--- src/rtl/cpu_seq_ctrl.sv ---
// ---------------------------------------------------------------------------
// cpu_seq_ctrl -- multi-cycle CPU sequencer.
//
// Steps one instruction at a time through FETCH -> DECODE -> EXEC -> (MEM) ->
// (WB) -> FETCH. It drives the datapath strobes and the ALU operand selects,
// and counts retired instructions. An illegal opcode or a memory wait longer
// than TIMEOUT cycles sends it to TRAP. TRAP is absorbing until reset.
//
// Ports
//   clk, rst_n              : clock, asynchronous active-low reset
//   opcode[6:0]             : opcode of the latched instruction register
//   imem_ack, dmem_ack      : single-cycle memory completion strobes
//   state[2:0]              : current state (FETCH=0 .. TRAP=5)
//   imem_req, ir_we         : instruction fetch request / IR write
//   dmem_req, dmem_we       : data memory request / write
//   rf_we, pc_we            : register file write / PC write
//   op1_type, op2_type[1:0] : ALU operand selects (NONE=0 REG=1 IMM=2 PC=3)
//   trap_illegal, trap_bus  : sticky error flags
//   retire_cnt[31:0]        : count of retired instructions
//
// Handshake: each memory request is held high for as long as the sequencer
// sits in its wait state (FETCH for imem, MEM for dmem). The matching ack is
// a one-cycle strobe that completes the access in the cycle it is sampled
// high. An ack that arrives outside its own wait state has no effect.
// ---------------------------------------------------------------------------
module cpu_seq_ctrl #(
    parameter int unsigned TIMEOUT = 255
) (
    input  logic        clk,
    input  logic        rst_n,
    input  logic [6:0]  opcode,
    input  logic        imem_ack,
    input  logic        dmem_ack,
    output logic [2:0]  state,
    output logic        imem_req,
    output logic        ir_we,
    output logic        dmem_req,
    output logic        dmem_we,
    output logic        rf_we,
    output logic        pc_we,
    output logic [1:0]  op1_type,
    output logic [1:0]  op2_type,
    output logic        trap_illegal,
    output logic        trap_bus,
    output logic [31:0] retire_cnt
);

    localparam logic [6:0] OPC_LUI    = 7'b0110111;
    localparam logic [6:0] OPC_AUIPC  = 7'b0010111;
    localparam logic [6:0] OPC_JAL    = 7'b1101111;
    localparam logic [6:0] OPC_JALR   = 7'b1100111;
    localparam logic [6:0] OPC_BRANCH = 7'b1100011;
    localparam logic [6:0] OPC_LOAD   = 7'b0000011;
    localparam logic [6:0] OPC_STORE  = 7'b0100011;
    localparam logic [6:0] OPC_OPIMM  = 7'b0010011;
    localparam logic [6:0] OPC_OP     = 7'b0110011;

    localparam logic [1:0] OP_TYPE_NONE = 2'd0;
    localparam logic [1:0] OP_TYPE_REG  = 2'd1;
    localparam logic [1:0] OP_TYPE_IMM  = 2'd2;
    localparam logic [1:0] OP_TYPE_PC   = 2'd3;

    // A wait of TIMEOUT cycles traps when the cycle that would bring the
    // counter to TIMEOUT also has no ack, so compare against TIMEOUT-1.
    localparam logic [7:0] WAIT_LAST = 8'(TIMEOUT - 1);

    typedef enum logic [2:0] {
        ST_FETCH  = 3'd0,
        ST_DECODE = 3'd1,
        ST_EXEC   = 3'd2,
        ST_MEM    = 3'd3,
        ST_WB     = 3'd4,
        ST_TRAP   = 3'd5
    } state_e;

    state_e      state_q, state_d;
    logic [7:0]  wait_q, wait_d;
    logic        run_q;
    logic        trap_illegal_q, trap_illegal_d;
    logic        trap_bus_q, trap_bus_d;
    logic [31:0] retire_q;

    logic is_load, is_store, is_branch, is_legal;

    assign is_load   = (opcode == OPC_LOAD);
    assign is_store  = (opcode == OPC_STORE);
    assign is_branch = (opcode == OPC_BRANCH);

    always_comb begin
        case (opcode)
            OPC_LUI, OPC_AUIPC, OPC_JAL, OPC_JALR, OPC_BRANCH,
            OPC_LOAD, OPC_STORE, OPC_OPIMM, OPC_OP: is_legal = 1'b1;
            default:                                 is_legal = 1'b0;
        endcase
    end

    // Next-state logic. The wait counter is cleared on every entry into
    // FETCH or MEM, and advances only during cycles without an ack.
    always_comb begin
        state_d        = state_q;
        wait_d         = wait_q;
        trap_illegal_d = trap_illegal_q;
        trap_bus_d     = trap_bus_q;
        case (state_q)
            ST_FETCH: begin
                // run_q holds off the first wait cycle until the first
                // clock edge after reset release.
                if (run_q) begin
                    if (imem_ack) begin
                        state_d = ST_DECODE;
                    end else if (wait_q == WAIT_LAST) begin
                        state_d    = ST_TRAP;
                        trap_bus_d = 1'b1;
                    end else begin
                        wait_d = wait_q + 8'd1;
                    end
                end
            end
            ST_DECODE: begin
                if (is_legal) begin
                    state_d = ST_EXEC;
                end else begin
                    state_d        = ST_TRAP;
                    trap_illegal_d = 1'b1;
                end
            end
            ST_EXEC: begin
                if (is_load || is_store) begin
                    state_d = ST_MEM;
                    wait_d  = 8'd0;
                end else if (is_branch) begin
                    state_d = ST_FETCH;
                    wait_d  = 8'd0;
                end else begin
                    state_d = ST_WB;
                end
            end
            ST_MEM: begin
                if (dmem_ack) begin
                    if (is_load) begin
                        state_d = ST_WB;
                    end else begin
                        state_d = ST_FETCH;
                        wait_d  = 8'd0;
                    end
                end else if (wait_q == WAIT_LAST) begin
                    state_d    = ST_TRAP;
                    trap_bus_d = 1'b1;
                end else begin
                    wait_d = wait_q + 8'd1;
                end
            end
            ST_WB: begin
                state_d = ST_FETCH;
                wait_d  = 8'd0;
            end
            ST_TRAP: begin
                state_d = ST_TRAP;
            end
            default: begin
                state_d = ST_FETCH;
                wait_d  = 8'd0;
            end
        endcase
    end

    always_ff @(posedge clk or negedge rst_n) begin
        if (!rst_n) begin
            state_q        <= ST_FETCH;
            wait_q         <= 8'd0;
            run_q          <= 1'b0;
            trap_illegal_q <= 1'b0;
            trap_bus_q     <= 1'b0;
            retire_q       <= 32'd0;
        end else begin
            state_q        <= state_d;
            wait_q         <= wait_d;
            run_q          <= 1'b1;
            trap_illegal_q <= trap_illegal_d;
            trap_bus_q     <= trap_bus_d;
            if (pc_we) begin
                retire_q <= retire_q + 32'd1;
            end
        end
    end

    // Strobes decode the registered state, so an asynchronous reset drops
    // them at once. ir_we and the STORE completion pc_we also follow the ack.
    assign imem_req = run_q && (state_q == ST_FETCH);
    assign ir_we    = imem_req && imem_ack;
    assign dmem_req = (state_q == ST_MEM);
    assign dmem_we  = (state_q == ST_MEM) && is_store;
    assign rf_we    = (state_q == ST_WB);
    assign pc_we    = (state_q == ST_WB)
                   || ((state_q == ST_EXEC) && is_branch)
                   || ((state_q == ST_MEM) && is_store && dmem_ack);

    always_comb begin
        op1_type = OP_TYPE_NONE;
        op2_type = OP_TYPE_NONE;
        if (state_q == ST_DECODE || state_q == ST_EXEC ||
            state_q == ST_MEM || state_q == ST_WB) begin
            case (opcode)
                OPC_OP, OPC_BRANCH: begin
                    op1_type = OP_TYPE_REG;
                    op2_type = OP_TYPE_REG;
                end
                OPC_OPIMM, OPC_LOAD, OPC_STORE: begin
                    op1_type = OP_TYPE_REG;
                    op2_type = OP_TYPE_IMM;
                end
                OPC_LUI: begin
                    op2_type = OP_TYPE_IMM;
                end
                OPC_AUIPC: begin
                    op1_type = OP_TYPE_PC;
                    op2_type = OP_TYPE_IMM;
                end
                OPC_JAL, OPC_JALR: begin
                    op1_type = OP_TYPE_PC;
                end
                default: begin
                    op1_type = OP_TYPE_NONE;
                    op2_type = OP_TYPE_NONE;
                end
            endcase
        end
    end

    assign state        = state_q;
    assign trap_illegal = trap_illegal_q;
    assign trap_bus     = trap_bus_q;
    assign retire_cnt   = retire_q;

endmodule
--- config.mk ---
export PLATFORM = asap7
export DESIGN_NAME = cpu_seq_ctrl
export DESIGN_NICKNAME = d
export VERILOG_FILES = /design/src/rtl/cpu_seq_ctrl.sv
export SDC_FILE = /design/constraint.sdc
export NUM_CORES = 1
export LEC_CHECK = 0
export BUFFER_PORTS_ARGS = -buffer_cell BUFx4_ASAP7_75t_R
export CORE_AREA = 1 1 10 10.2
export CORNER = BC
export CTS_CLUSTER_DIAMETER = 30
export DETAILED_ROUTE_END_ITERATION = 10
export DIE_AREA = 0 0 11 11.2
export PLACE_DENSITY = 0.74
export SYNTH_ARGS = -nofsm -noshare
export SYNTH_HDL_FRONTEND = slang
export SYNTH_SLANG_ARGS = --single-unit
--- constraint.sdc ---
# times in ps, capacitances in fF
create_clock -name clk -period 430 [get_ports clk]
set_clock_uncertainty 20 [all_clocks]
set_input_delay 86 -clock clk [delete_from_list [all_inputs] [get_ports clk]]
set_output_delay 86 -clock clk [all_outputs]
set_load 1 [all_outputs]
# == After elaboration in Yosys (flattened, before gate mapping) ==
# Index checks and enable logic that the tools add are counted.
# word_totals
register_bits,46
out_inout_bits,47
# op_classes
n_reduce_logical,22
n_eq_ne,20
addsub,2
n_mux,27
bitwise_logic,2
# ops
op,n
$mux 8,7
$add 32x1->32 const B,1
$pmux 8 s4,1
$mux 3,8
$eq 7x6->1 const B,3
$eq 7x7->1 const B,3
$pmux 3 s5,1
$eq 7x5->1 const B,2
$reduce_or 5->1,2
$reduce_or 9->1,1
$add 8x1->8 const B,1
$eq 8x8->1 const B,1
$pmux 2 s2,2
$eq 7x2->1 const B,1
$eq 3x2->1 const B,2
$eq 3x3->1 const B,2
$logic_or 1x1->1,6
$ne 2x2->1 const B,3
$ne 3x3->1 const B,2
$logic_and 1x1->1,5
$mux 1,5
$reduce_and 5->1,1
$mux 2,2
$reduce_and 4->1,1
other kinds (8),10

# == Depth between registers and ports, before layout ==
# Gate-level depths: netlist of the first run.
# logic_depth
word_depth,5
ltp_mapped,8
depth_no_buf,6

# == Least setup slack after synthesis of the first run ==
# Ideal clock, no wire load.
# synth_timing
path_kind,input -> output
start,in opcode[6]
end,out pc_we
n_path_buf,1
path_stages,5
required_time_ps,324.0
arrival_ps,186.4
slack_ps,137.6
cell_sequence,BUFx3 OR5x1 AO21x2 AND2x2 INVx1
# synth_via
elab_chain_len,4
word_cells_on_any_way,7
# synth_lines
element,line,source
start: declaration,31,"input logic [6:0] opcode,"
$eq 7x7->1 or $eq 7x6->1 (tied branches),"87, 86",
$logic_and 1x1->1 (on tied branches),"195, 196",
$logic_or 1x1->1 or $logic_and 1x1->1 (tied branches),"195, 196",
$logic_or 1x1->1 (*),196,|| ((state_q == ST_MEM) && is_store && dmem_ack);
end: declaration,40,"output logic pc_we,"
# Mark *: on every way between the ends. The rest lies on a longest branch, timed or not.

# == Final worst setup path of the first run ==
# layout_timing
start,"reg state_q[2], in the netlist state[2]"
end,out pc_we
# layout_via
elab_chain_len,4
word_cells_on_any_way,8
# layout_lines
element,line,source
start: declaration,76,"state_e state_q, state_d;"
start signal: assignment,176,state_q <= state_d;
$eq 3x2->1 (on tied branches),"195, 196",
$logic_and 1x1->1 (on tied branches),"195, 196",
$logic_or 1x1->1 or $logic_and 1x1->1 (tied branches),"195, 196",
$logic_or 1x1->1 (*),196,
# Marks and branches as above.

==> metrics.md, run 1 <==
| Metric | Value |
|---|---|
| First-pass GRT wire length | `1240 µm` |
| R2R Setup Slk | `155 ps` |
| DR WL M3 | `376 µm` |
| Kind of end point of the critical path | `output port` |
| Most frequent cells after synthesis | `INVx1 (51), DFFASRHQNx1 (46), OR3x1 (26)` |
| GR Util M2 | `16.8%` |
| CTS tree | `done` |
| CTS resizes | `0` |
| Pin count of the biggest net entering global routing | `47` |
| CP required | `324 ps` |
| Post-DP HPWL | `565 µm` |
| GRT busiest layer | `M2` |
| Htree depth | `2` |
| Nets | `393` |
| Yosys top cell area share | `43.7%` |
| Unrepaired setup endpoints after global routing | `false` |
| Pwr Total | `0.000547 W` |
| Synth-to-Final Area Change | `23.9%` |
| Worst-path fanout max | `10` |
| Max-cap violations | `0` |
| Power per standard cell area | `11100 mW/mm²` |
| Clock transition at path regs | `31 ps` |
| First-pass iteration count of the detailed router | `4` |
| Yosys cell types | `32` |
| Synthesized flop and latch total | `46` |
| Gr usage total | `7.57%` |
| Final Util | `61.9%` |
| Clock latency at the later pin of the worst-skew pair | `42 ps` |
| Gpl congestion | `0.532` |
| Post-synthesis sequential area ratio | `43.7%` |
| Starting Density | `49.9%` |
| Die W | `11 µm` |
| Site Rows | `33` |
| Yosys warns | `1` |
| Cell taking the most area after synthesis | `DFFASRHQNx1` |
| Die area | `123 µm²` |
| Crit path time final | `341 ps` |
| M4 wire length | `62 µm` |
| Num CTS Buffers | `5` |
| Status | `finished, final reports clean` |
| Vias in the first global route | `2706` |
| Fin. max-slew vios | `0` |
| Via count | `2901` |
| Clock tree buffer depth | `2` |
| Crit path kind | `reg -> out` |
| Buf/Inv on CP | `3` |
| Vias per cell | `6.46` |
| Crit path max-delay family | `flip-flops` |
| GR Util M4 | `2.79%` |
| Clock sinks | `46` |
| Final wirelength | `736 µm` |
| CTS root buf | `BUFx2` |
| Routed WL per cell | `1.64 µm` |
| Mean Syn Cell Area | `0.142 µm²` |
| Min-delay worst type | `reg -> reg` |
| IO buf count | `57` |
| GR Util M3 | `15.7%` |
| Highest-delay cell along the critical path | `DFFASRHQNx1` |
| Ratio of cells with drive above 1 in the final layout | `30.5%` |
| Antenna diode count | `0` |
| Top post-synthesis cells by area | `DFFASRHQNx1 (44%), XNOR2x2 (9.3%), OR3x1 (5.7%), OR4x1 (5.6%), INVx1 (5.6%)` |
| Area of the mapped netlist | `39.9 µm²` |
| Post-synthesis cell count | `280` |
| Slew HR | `68.3%` |
| Die H | `11.2 µm` |
| DRT M2 WL | `274 µm` |
| Starting DRT DRC Count | `73` |
| Post-CTS setup buffers | `0` |
| Asr flop ratio synth | `100%` |
| Fin Setup TNS | `0 ps` |
| Worst path cell trace | `INVx6 -> OR5x1 -> AO21x2 -> AND2x2 -> INVx1 -> BUFx4` |
| Most frequent cell after synthesis | `INVx1` |
| Setup ws final | `89.0 ps` |
| Post-route ant nets | `0` |
| Pre-CTS setup slack | `101 ps` |
| F_max | `2.93 GHz` |
| Drt drc | `0` |
| Pleak | `29.4 nW` |
| Critical path data arrival time | `235 ps` |
| Final Hold Fails | `0` |
| Core Footprint | `79.9 µm²` |
| Hold buffer count at CTS | `0` |
| Max VDD drop | `0.00231 V` |
| Main synth FF type | `DFFASRHQNx1` |
| GR Overflow Total | `0` |
| IO Pins | `58` |
| Setup violators final | `0` |
| Worst-margin pin slew | `101 ps` |
| Final Cycle Share | `79.3%` |
| Crit path launch type | `register` |
| CP peak stage delay | `77 ps` |
[worst reg2reg max path, delay by kind of cell (launching register included)]
family	cells	stage delay [ps]
AND/OR/NAND/NOR	2	72
flip-flops	1	77
AO/OA/AOI/OAI	2	57
buffers and inverters	1	15
XOR/XNOR	1	22
[path summary, 6_finish.rpt]
| path | startpoint | end | cells after the start |
|---|---|---|---|
| worst min register to register | trap_illegal | trap_illegal | 1 |
| worst min-delay path | trap_illegal | trap_illegal | 1 |
| max in group asynchronous | rst_n | retire_cnt[26] | 1 |
| worst max-delay path | state[2] | pc_we | 6 |
| min in group asynchronous | rst_n | retire_cnt[14] | 1 |
| worst max register to register | state[2] | retire_cnt[26] | 6 |
[metrics by stage]
| stage | cell area, µm² | std cells | hold slack, ps |
|---|---|---|---|
| after floorplan | 41.9 | 326 | 15.9 |
| after global placement | 48.8 | 441 | 17.1 |
| after detailed placement | 48.8 | 441 | 17.2 |
| after CTS | 49.4 | 449 | 17.4 |
| after global routing | 49.4 | 449 | 18.0 |
| final | 49.4 | 449 | 17.1 |
[state kept, by name, indices dropped and copies added, names as in the netlist]
register / count
retire_cnt: 32
state: 3
trap_illegal: 1
trap_bus: 1
run_q: 1
wait_q: 8
[final cells by class]
| class | instances | area, µm² |
|---|---|---|
| Sequential cell | 46 | 17.4 |
| Timing Repair Buffer | 57 | 5.82 |
| Inverter | 54 | 2.48 |
| Clock buffer | 6 | 0.437 |
| Fill cell | 453 | 30.5 |
| Clock inverter | 2 | 0.160 |
| Tie cell | 47 | 2.06 |
| Multi-Input combinational cell | 171 | 19.1 |
| Tap cell | 66 | 1.92 |
[routing by layer]
metal	up-vias	part of all wire (%)
M7	-	0
M6	0	0
M5	0	3.0
M4	29	8.4
M3	154	51
M2	1617	37
M1	1101	-
[power by group]
part | switching [W] | total, W | internal (W)
combinational | 0.000122 | 0.000255 | 0.000133
sequential | 0.0000398 | 0.000215 | 0.000176
clock | 0.0000543 | 0.0000761 | 0.0000218
[cells in the final DEF, fill, tap and decap left out]
| cell type | instances |
|---|---|
| NOR2x1 | 7 |
| OR4x1 | 22 |
| OA22x2 | 1 |
| AOI21x1 | 5 |
| OAI22x1 | 1 |
| NAND2x1 | 8 |
| AND4x1 | 3 |
| DFFASRHQNx1 | 46 |
| OA33x2 | 1 |
| TIEHIx1 | 47 |
| INVx3 | 2 |
| OR5x1 | 13 |
| INVx6 | 1 |
| AND5x1 | 1 |
| BUFx2 | 6 |
| AO21x1 | 10 |
| OR3x1 | 26 |
| XNOR2x2 | 23 |
| INVx2 | 1 |
| XNOR2x1 | 7 |
| AO32x1 | 3 |
| OAI21x1 | 11 |
| AO21x2 | 2 |
| AO31x2 | 1 |
| AND2x2 | 7 |
| INVx1 | 51 |
| BUFx4 | 57 |
| OA21x2 | 7 |
| INVx4 | 1 |
| OR2x2 | 6 |
| AND3x1 | 5 |
| XOR2x2 | 1 |
[cells by family (layout without fill, tap and decap cells)]
group / Yosys count / after routing / share of synthesized area [%]
simple gates: 98 / 98 / 23.4
buf+inv: 62 / 119 / 8.26
flops: 46 / 46 / 43.7
compound gates: 42 / 42 / 11.7
xor+xnor: 31 / 31 / 12.7
other cells: 1 / 47 / 0.110
(Power assumes the default switching activity.)
==> run 2, diff against run 1 <==
- PLACE_DENSITY: 0.74 -> 0.77
- clock period: 430 -> 280 ps (I/O delays scaled with it)
==> metrics.md, run 2 (synthesis gave the netlist of run 1 again) <==
| Metric | Value |
|---|---|
| Clock sinks | `46 (unchanged)` |
| Clock latency at the later pin of the worst-skew pair | `42 ps (about the same)` |
| CTS tree | `done` |
| Vias per cell | `6.48 (+0.22%)` |
| Clock transition at path regs | `33 ps (+2 ps)` |
| First-pass GRT wire length | `1250 µm (+0.97%)` |
| Routed WL per cell | `1.61 µm (-1.9%)` |
| Highest routed layer | `M5` |
| F_max | `3.61 GHz` |
| Htree depth | `2 (unchanged)` |
| Fin. max-slew vios | `0 (unchanged)` |
| M4 wire length | `69 µm (+11%)` |
| Pleak | `31.2 nW (+6.2%)` |
| Most frequent cells in the layout | `BUFx4 (56), INVx1 (51), TIEHIx1 (47)` |
| Dpl cells | `446 (+1.1%)` |
| Slew HR | `66.5% (-1.8 points)` |
| Status | `finished, final reports clean` |
| DR WL M3 | `365 µm (-2.9%)` |
| Final non-filler cell total | `461 (+2.7%)` |
| Crit path time final | `277 ps` |
| Num CTS Buffers | `5 (unchanged)` |
| Final Cycle Share | `98.9%` |
| Post-route ant nets | `0 (unchanged)` |
| Clock tree buffer depth | `2 (unchanged)` |
| Die W | `11 µm (unchanged)` |
| Nets | `405 (+3.1%)` |
| Die area | `123 µm² (unchanged)` |
| Worst-margin pin slew | `107 ps (+5.90 ps)` |
| Final wirelength | `741 µm (+0.68%)` |
| CP required | `204 ps (-120 ps)` |
| Die H | `11.2 µm (unchanged)` |
| R2r endpoint | `retire_cnt[16]` |
| Final Hold Fails | `0 (unchanged)` |
| Max VDD drop | `0.00524 V (+130%)` |
| Crit path launch type | `register` |
| IO buf count | `57 (unchanged)` |
| Min-delay worst type | `in -> async` |
| Crit path kind | `reg -> out` |
| Gr usage total | `7.58% (+0.013 points)` |
| Core Footprint | `79.9 µm² (unchanged)` |
| Post-DP HPWL | `563 µm (-0.30%)` |
| Worst-path fanout max | `4 (-6)` |
| Most common cell after layout, fill and taps aside | `BUFx4` |
| Setup violators final | `0 (unchanged)` |
| Critical path data arrival time | `201 ps (-34 ps)` |
| CP Launch Point | `state[2]` |
| Unrepaired setup endpoints after global routing | `true` |
| R2R Setup Slk | `18 ps (-136 ps)` |
| DRT M2 WL | `280 µm (+2.2%)` |
| Site Rows | `33 (unchanged)` |
| GR Overflow Total | `0 (unchanged)` |
| Kind of end point of the critical path | `output port` |
| Max-cap violations | `0 (unchanged)` |
| CTS root buf | `BUFx2` |
| Drt drc | `0 (unchanged)` |
| Power per standard cell area | `17700 mW/mm² (+60%)` |
| Pin count of the biggest net entering global routing | `47 (unchanged)` |
| R2R depth | `7 (+1)` |
| IO Pins | `58 (unchanged)` |
| Via count | `2985 (+2.9%)` |
| Synth-to-Final Area Change | `27.5%` |
| Largest register FFs | `32 (unchanged)` |
| Antenna diode count | `0 (unchanged)` |
| Crit path to | `op1_type[0]` |
| Design Area, Final | `50.8 µm² (+2.9%)` |
| First-pass iteration count of the detailed router | `3 (-1)` |
| Starting DRT DRC Count | `57 (-22%)` |
| Post-Place Cell Area | `49.3 µm² (+0.90%)` |
| Starting Density | `49.9% (unchanged)` |
| Reg2reg start | `state[2]` |
| Vias in the first global route | `2767 (+2.3%)` |
| Ratio of cells with drive above 1 in the final layout | `33.2% (+2.6 points)` |
| Gpl congestion | `0.534 (+0.45%)` |
==> run 2: critical path: stages, from the launching register on <==
cell	delay, ps
DFFASRHQNx1	59
BUFx3	23
XNOR2x2	25
AND4x1	25
AO21x1	14
BUFx4f	13
==> run 2: cell type report <==
| type | count | area [µm²] |
|---|---|---|
| inverter | 54 | 2.48 |
| clock buffer | 6 | 0.598 |
| clock inverter | 2 | 0.175 |
| fill | 459 | 29.0 |
| timing repair buffer | 69 | 6.94 |
| tie | 47 | 2.06 |
| sequential | 46 | 17.4 |
| tap | 66 | 1.92 |
| multi-input combinational | 171 | 19.2 |
==> run 2: through the flow <==
stage / worst slack [ps] / TNS [ps] / util, % / hold slack [ps] / total power, W
6_report: 2.95 / 0 / 63.7 / 2.61 / 0.000897
4_1_cts: 1.46 / 0 / 63.3 / 4.83 / 0.000893
5_1_grt: -3.56 / -7.49 / 63.7 / 1.83 / 0.000928
2_1_floorplan: 32.1 / 0 / - / 15.9 / 0.000632
3_3_place_gp: 11.5 / 0 / 61.7 / 17.2 / 0.000730
3_5_place_dp: 9.24 / 0 / 61.7 / 17.4 / 0.000733
==> run 2: worst min-delay path by stage <==
stage,startpoint,cells after the start,slack [ps],end
3_5_place_dp,trap_illegal,1,17,trap_illegal
5_1_grt,rst_n,1,2,retire_cnt[0]
2_1_floorplan,trap_illegal,1,16,trap_illegal
6_report,rst_n,1,3,retire_cnt[1]
3_3_place_gp,trap_illegal,1,17,trap_illegal
4_1_cts,rst_n,1,5,wait_q[5]
==> run 2: repair_timing <==
item | in CTS | in global routing
gates resized for setup | 2 | 2
pin swaps | 4 | 2
hold buffers | 0 | 0
endpoints found under the setup margin | 5 | 3
setup buffers | 5 | 2
==> run 2: layer usage <==
layer | vias up | global-route usage [%]
M7 | - | 0
M6 | 0 | 0
M5 | 0 | 2.68
M4 | 35 | 2.05
M3 | 200 | 15.0
M2 | 1627 | 17.4
M1 | 1123 | -
==> run 2: power by group <==
| part | total [W] | internal (W) | switching, W | leakage, nW |
|---|---|---|---|---|
| sequential | 0.000317 | 0.000270 | 0.0000474 | 5.55 |
| clock | 0.000140 | 0.0000542 | 0.0000858 | 0.576 |
| combinational | 0.000440 | 0.000230 | 0.000210 | 25.1 |
==> run 3, diff against run 2 <==
- RECOVER_POWER: default -> 50
==> metrics.md, run 3 (synthesis gave the netlist of run 1 again) <==
| Metric | Value |
|---|---|
| Pleak | `31.1 nW (-0.21%)` |
| Clock latency at the later pin of the worst-skew pair | `42 ps (about the same)` |
| Final Util | `63.6% (about the same)` |
| Pre-CTS setup slack | `9.24 ps (unchanged)` |
| IO buf count | `57 (unchanged)` |
| Most frequent cells in the layout | `BUFx4 (55), INVx1 (51), TIEHIx1 (47)` |
| Pin count of the biggest net entering global routing | `47 (unchanged)` |
| Post-route ant nets | `0 (unchanged)` |
| Vias in the first global route | `2767 (unchanged)` |
| Final Cycle Share | `98.9% (about the same)` |
| Fin. max-slew vios | `0 (unchanged)` |
| Crit path kind | `reg -> out` |
| Worst-margin pin slew | `164 ps (+57.1 ps)` |
| Final wirelength | `742 µm (+0.13%)` |
| Starting Density | `49.9% (unchanged)` |
| Hold buffer count at CTS | `0 (unchanged)` |
| Setup ws final | `2.95 ps (-0.000430 ps)` |
| Antenna diode count | `0 (unchanged)` |
| Clock sinks | `46 (unchanged)` |
| Multi-input gate area | `19.2 µm² (unchanged)` |
| Htree depth | `2 (unchanged)` |
| Gpl congestion | `0.534 (unchanged)` |
| Max VDD drop | `0.00524 V (about the same)` |
| Critical path data arrival time | `201 ps (about the same)` |
| Starting DRT DRC Count | `53 (-7.0%)` |
| Worst-path fanout max | `4 (unchanged)` |
| First-pass GRT wire length | `1250 µm (unchanged)` |
| Unrepaired setup endpoints after global routing | `true` |
| CP required | `204 ps (about the same)` |
| Power per standard cell area | `17600 mW/mm² (about the same)` |
| CTS tree | `done` |
| Num CTS Buffers | `5 (unchanged)` |
| Gr usage total | `7.58% (unchanged)` |
| Die H | `11.2 µm (unchanged)` |
| IO Pins | `58 (unchanged)` |
| Filler cells | `458 (-0.22%)` |
| Slew HR | `48.6% (-18 points)` |
| Site Rows | `33 (unchanged)` |
| Ratio of cells with drive above 1 in the final layout | `33.2% (unchanged)` |
| Reg area | `17.4 µm² (unchanged)` |
| Core Footprint | `79.9 µm² (unchanged)` |
| Final Hold Fails | `0 (unchanged)` |
| Kind of end point of the critical path | `output port` |
| Die W | `11 µm (unchanged)` |
| Synth-to-Final Area Change | `27.4% (about the same)` |
| Max-cap violations | `0 (unchanged)` |
| Die area | `123 µm² (unchanged)` |
| CTS root buf | `BUFx2` |
| Routed WL per cell | `1.61 µm (+0.13%)` |
| Setup violators final | `0 (unchanged)` |
| First-pass iteration count of the detailed router | `3 (unchanged)` |
| Crit path time final | `277 ps (+0.000430 ps)` |
| Clock tree buffer depth | `2 (unchanged)` |
| Largest register FFs | `32 (unchanged)` |
| Vias per cell | `6.47 (-0.13%)` |
| Most common cell after layout, fill and taps aside | `BUFx4` |
| Min-delay worst type | `in -> async` |
| Drt drc | `0 (unchanged)` |
| Clock transition at path regs | `33 ps (about the same)` |
| Nets | `405 (unchanged)` |
| Post-DP HPWL | `563 µm (unchanged)` |
| F_max | `3.61 GHz (about the same)` |
| Crit path launch type | `register` |
| Via count | `2981 (-0.13%)` |
| Status | `finished, final reports clean` |
| GR Overflow Total | `0 (unchanged)` |
[run 3: layer usage]
metal / vias to the layer above / wire (µm) / global-route usage, %
M4: 37 / 68 / 2.05
M7: - / 0 / 0
M1: 1123 / - / -
M6: 0 / 0 / 0
M3: 196 / 366 / 15.0
M5: 0 / 26 / 2.68
M2: 1625 / 280 / 17.4
[run 3: final timing paths]
| check | start | endpoint | slack, ps | cells after the start |
|---|---|---|---|---|
| worst max-delay path | state[2] | op1_type[0] | 3 | 5 |
| worst min-delay path | rst_n | retire_cnt[1] | 18 | 1 |
| worst max register to register | state[2] | retire_cnt[16] | 18 | 7 |
| worst min register to register | trap_illegal | trap_illegal | 18 | 1 |
| max in group asynchronous | rst_n | retire_cnt[31] | 186 | 1 |
| min in group clk | trap_illegal | trap_illegal | 18 | 1 |
[run 3: through the flow]
| stage | TNS [ps] | instances | area (µm²) | power [W] | hold slack (ps) |
|---|---|---|---|---|---|
| floorplan | 0 | 326 | 41.9 | 0.000632 | 15.9 |
| global placement | 0 | 446 | 49.3 | 0.000730 | 17.2 |
| detailed placement | 0 | 446 | 49.3 | 0.000733 | 17.4 |
| CTS | 0 | 459 | 50.6 | 0.000893 | 4.83 |
| global route | -7.34 | 461 | 50.8 | 0.000927 | 18.5 |
| finish | 0 | 461 | 50.8 | 0.000896 | 17.9 |
[run 3: cell type report]
type                    count  area share (%)
inverters                  54            4.88
repair buffers             69            13.6
well taps                  66            3.79
multi-input cells         171            37.9
tie cells                  47            4.05
clock inverters             2           0.344
flip-flops and latches     46            34.3
clock buffers               6            1.18
[run 3: timing repair]
item,in CTS,in global routing
endpoints found under the hold margin,0,0
resized for setup,2,2
setup endpoints to repair,5,3
setup buffers,5,2
pin swaps,4,2
[run 3: worst max-delay path, cell delays in order (launching register included)]
cell and delay [ps]:
DFFASRHQNx1 59, BUFx3 23, XNOR2x2 25, AND4x1 25, AO21x1 14, BUFx4f 13
[run 3: power by group]
part,switching (W),internal [W]
registers,0.0000475,0.000270
clock network,0.0000858,0.0000542
logic,0.000210,0.000229
total,0.000343,0.000553
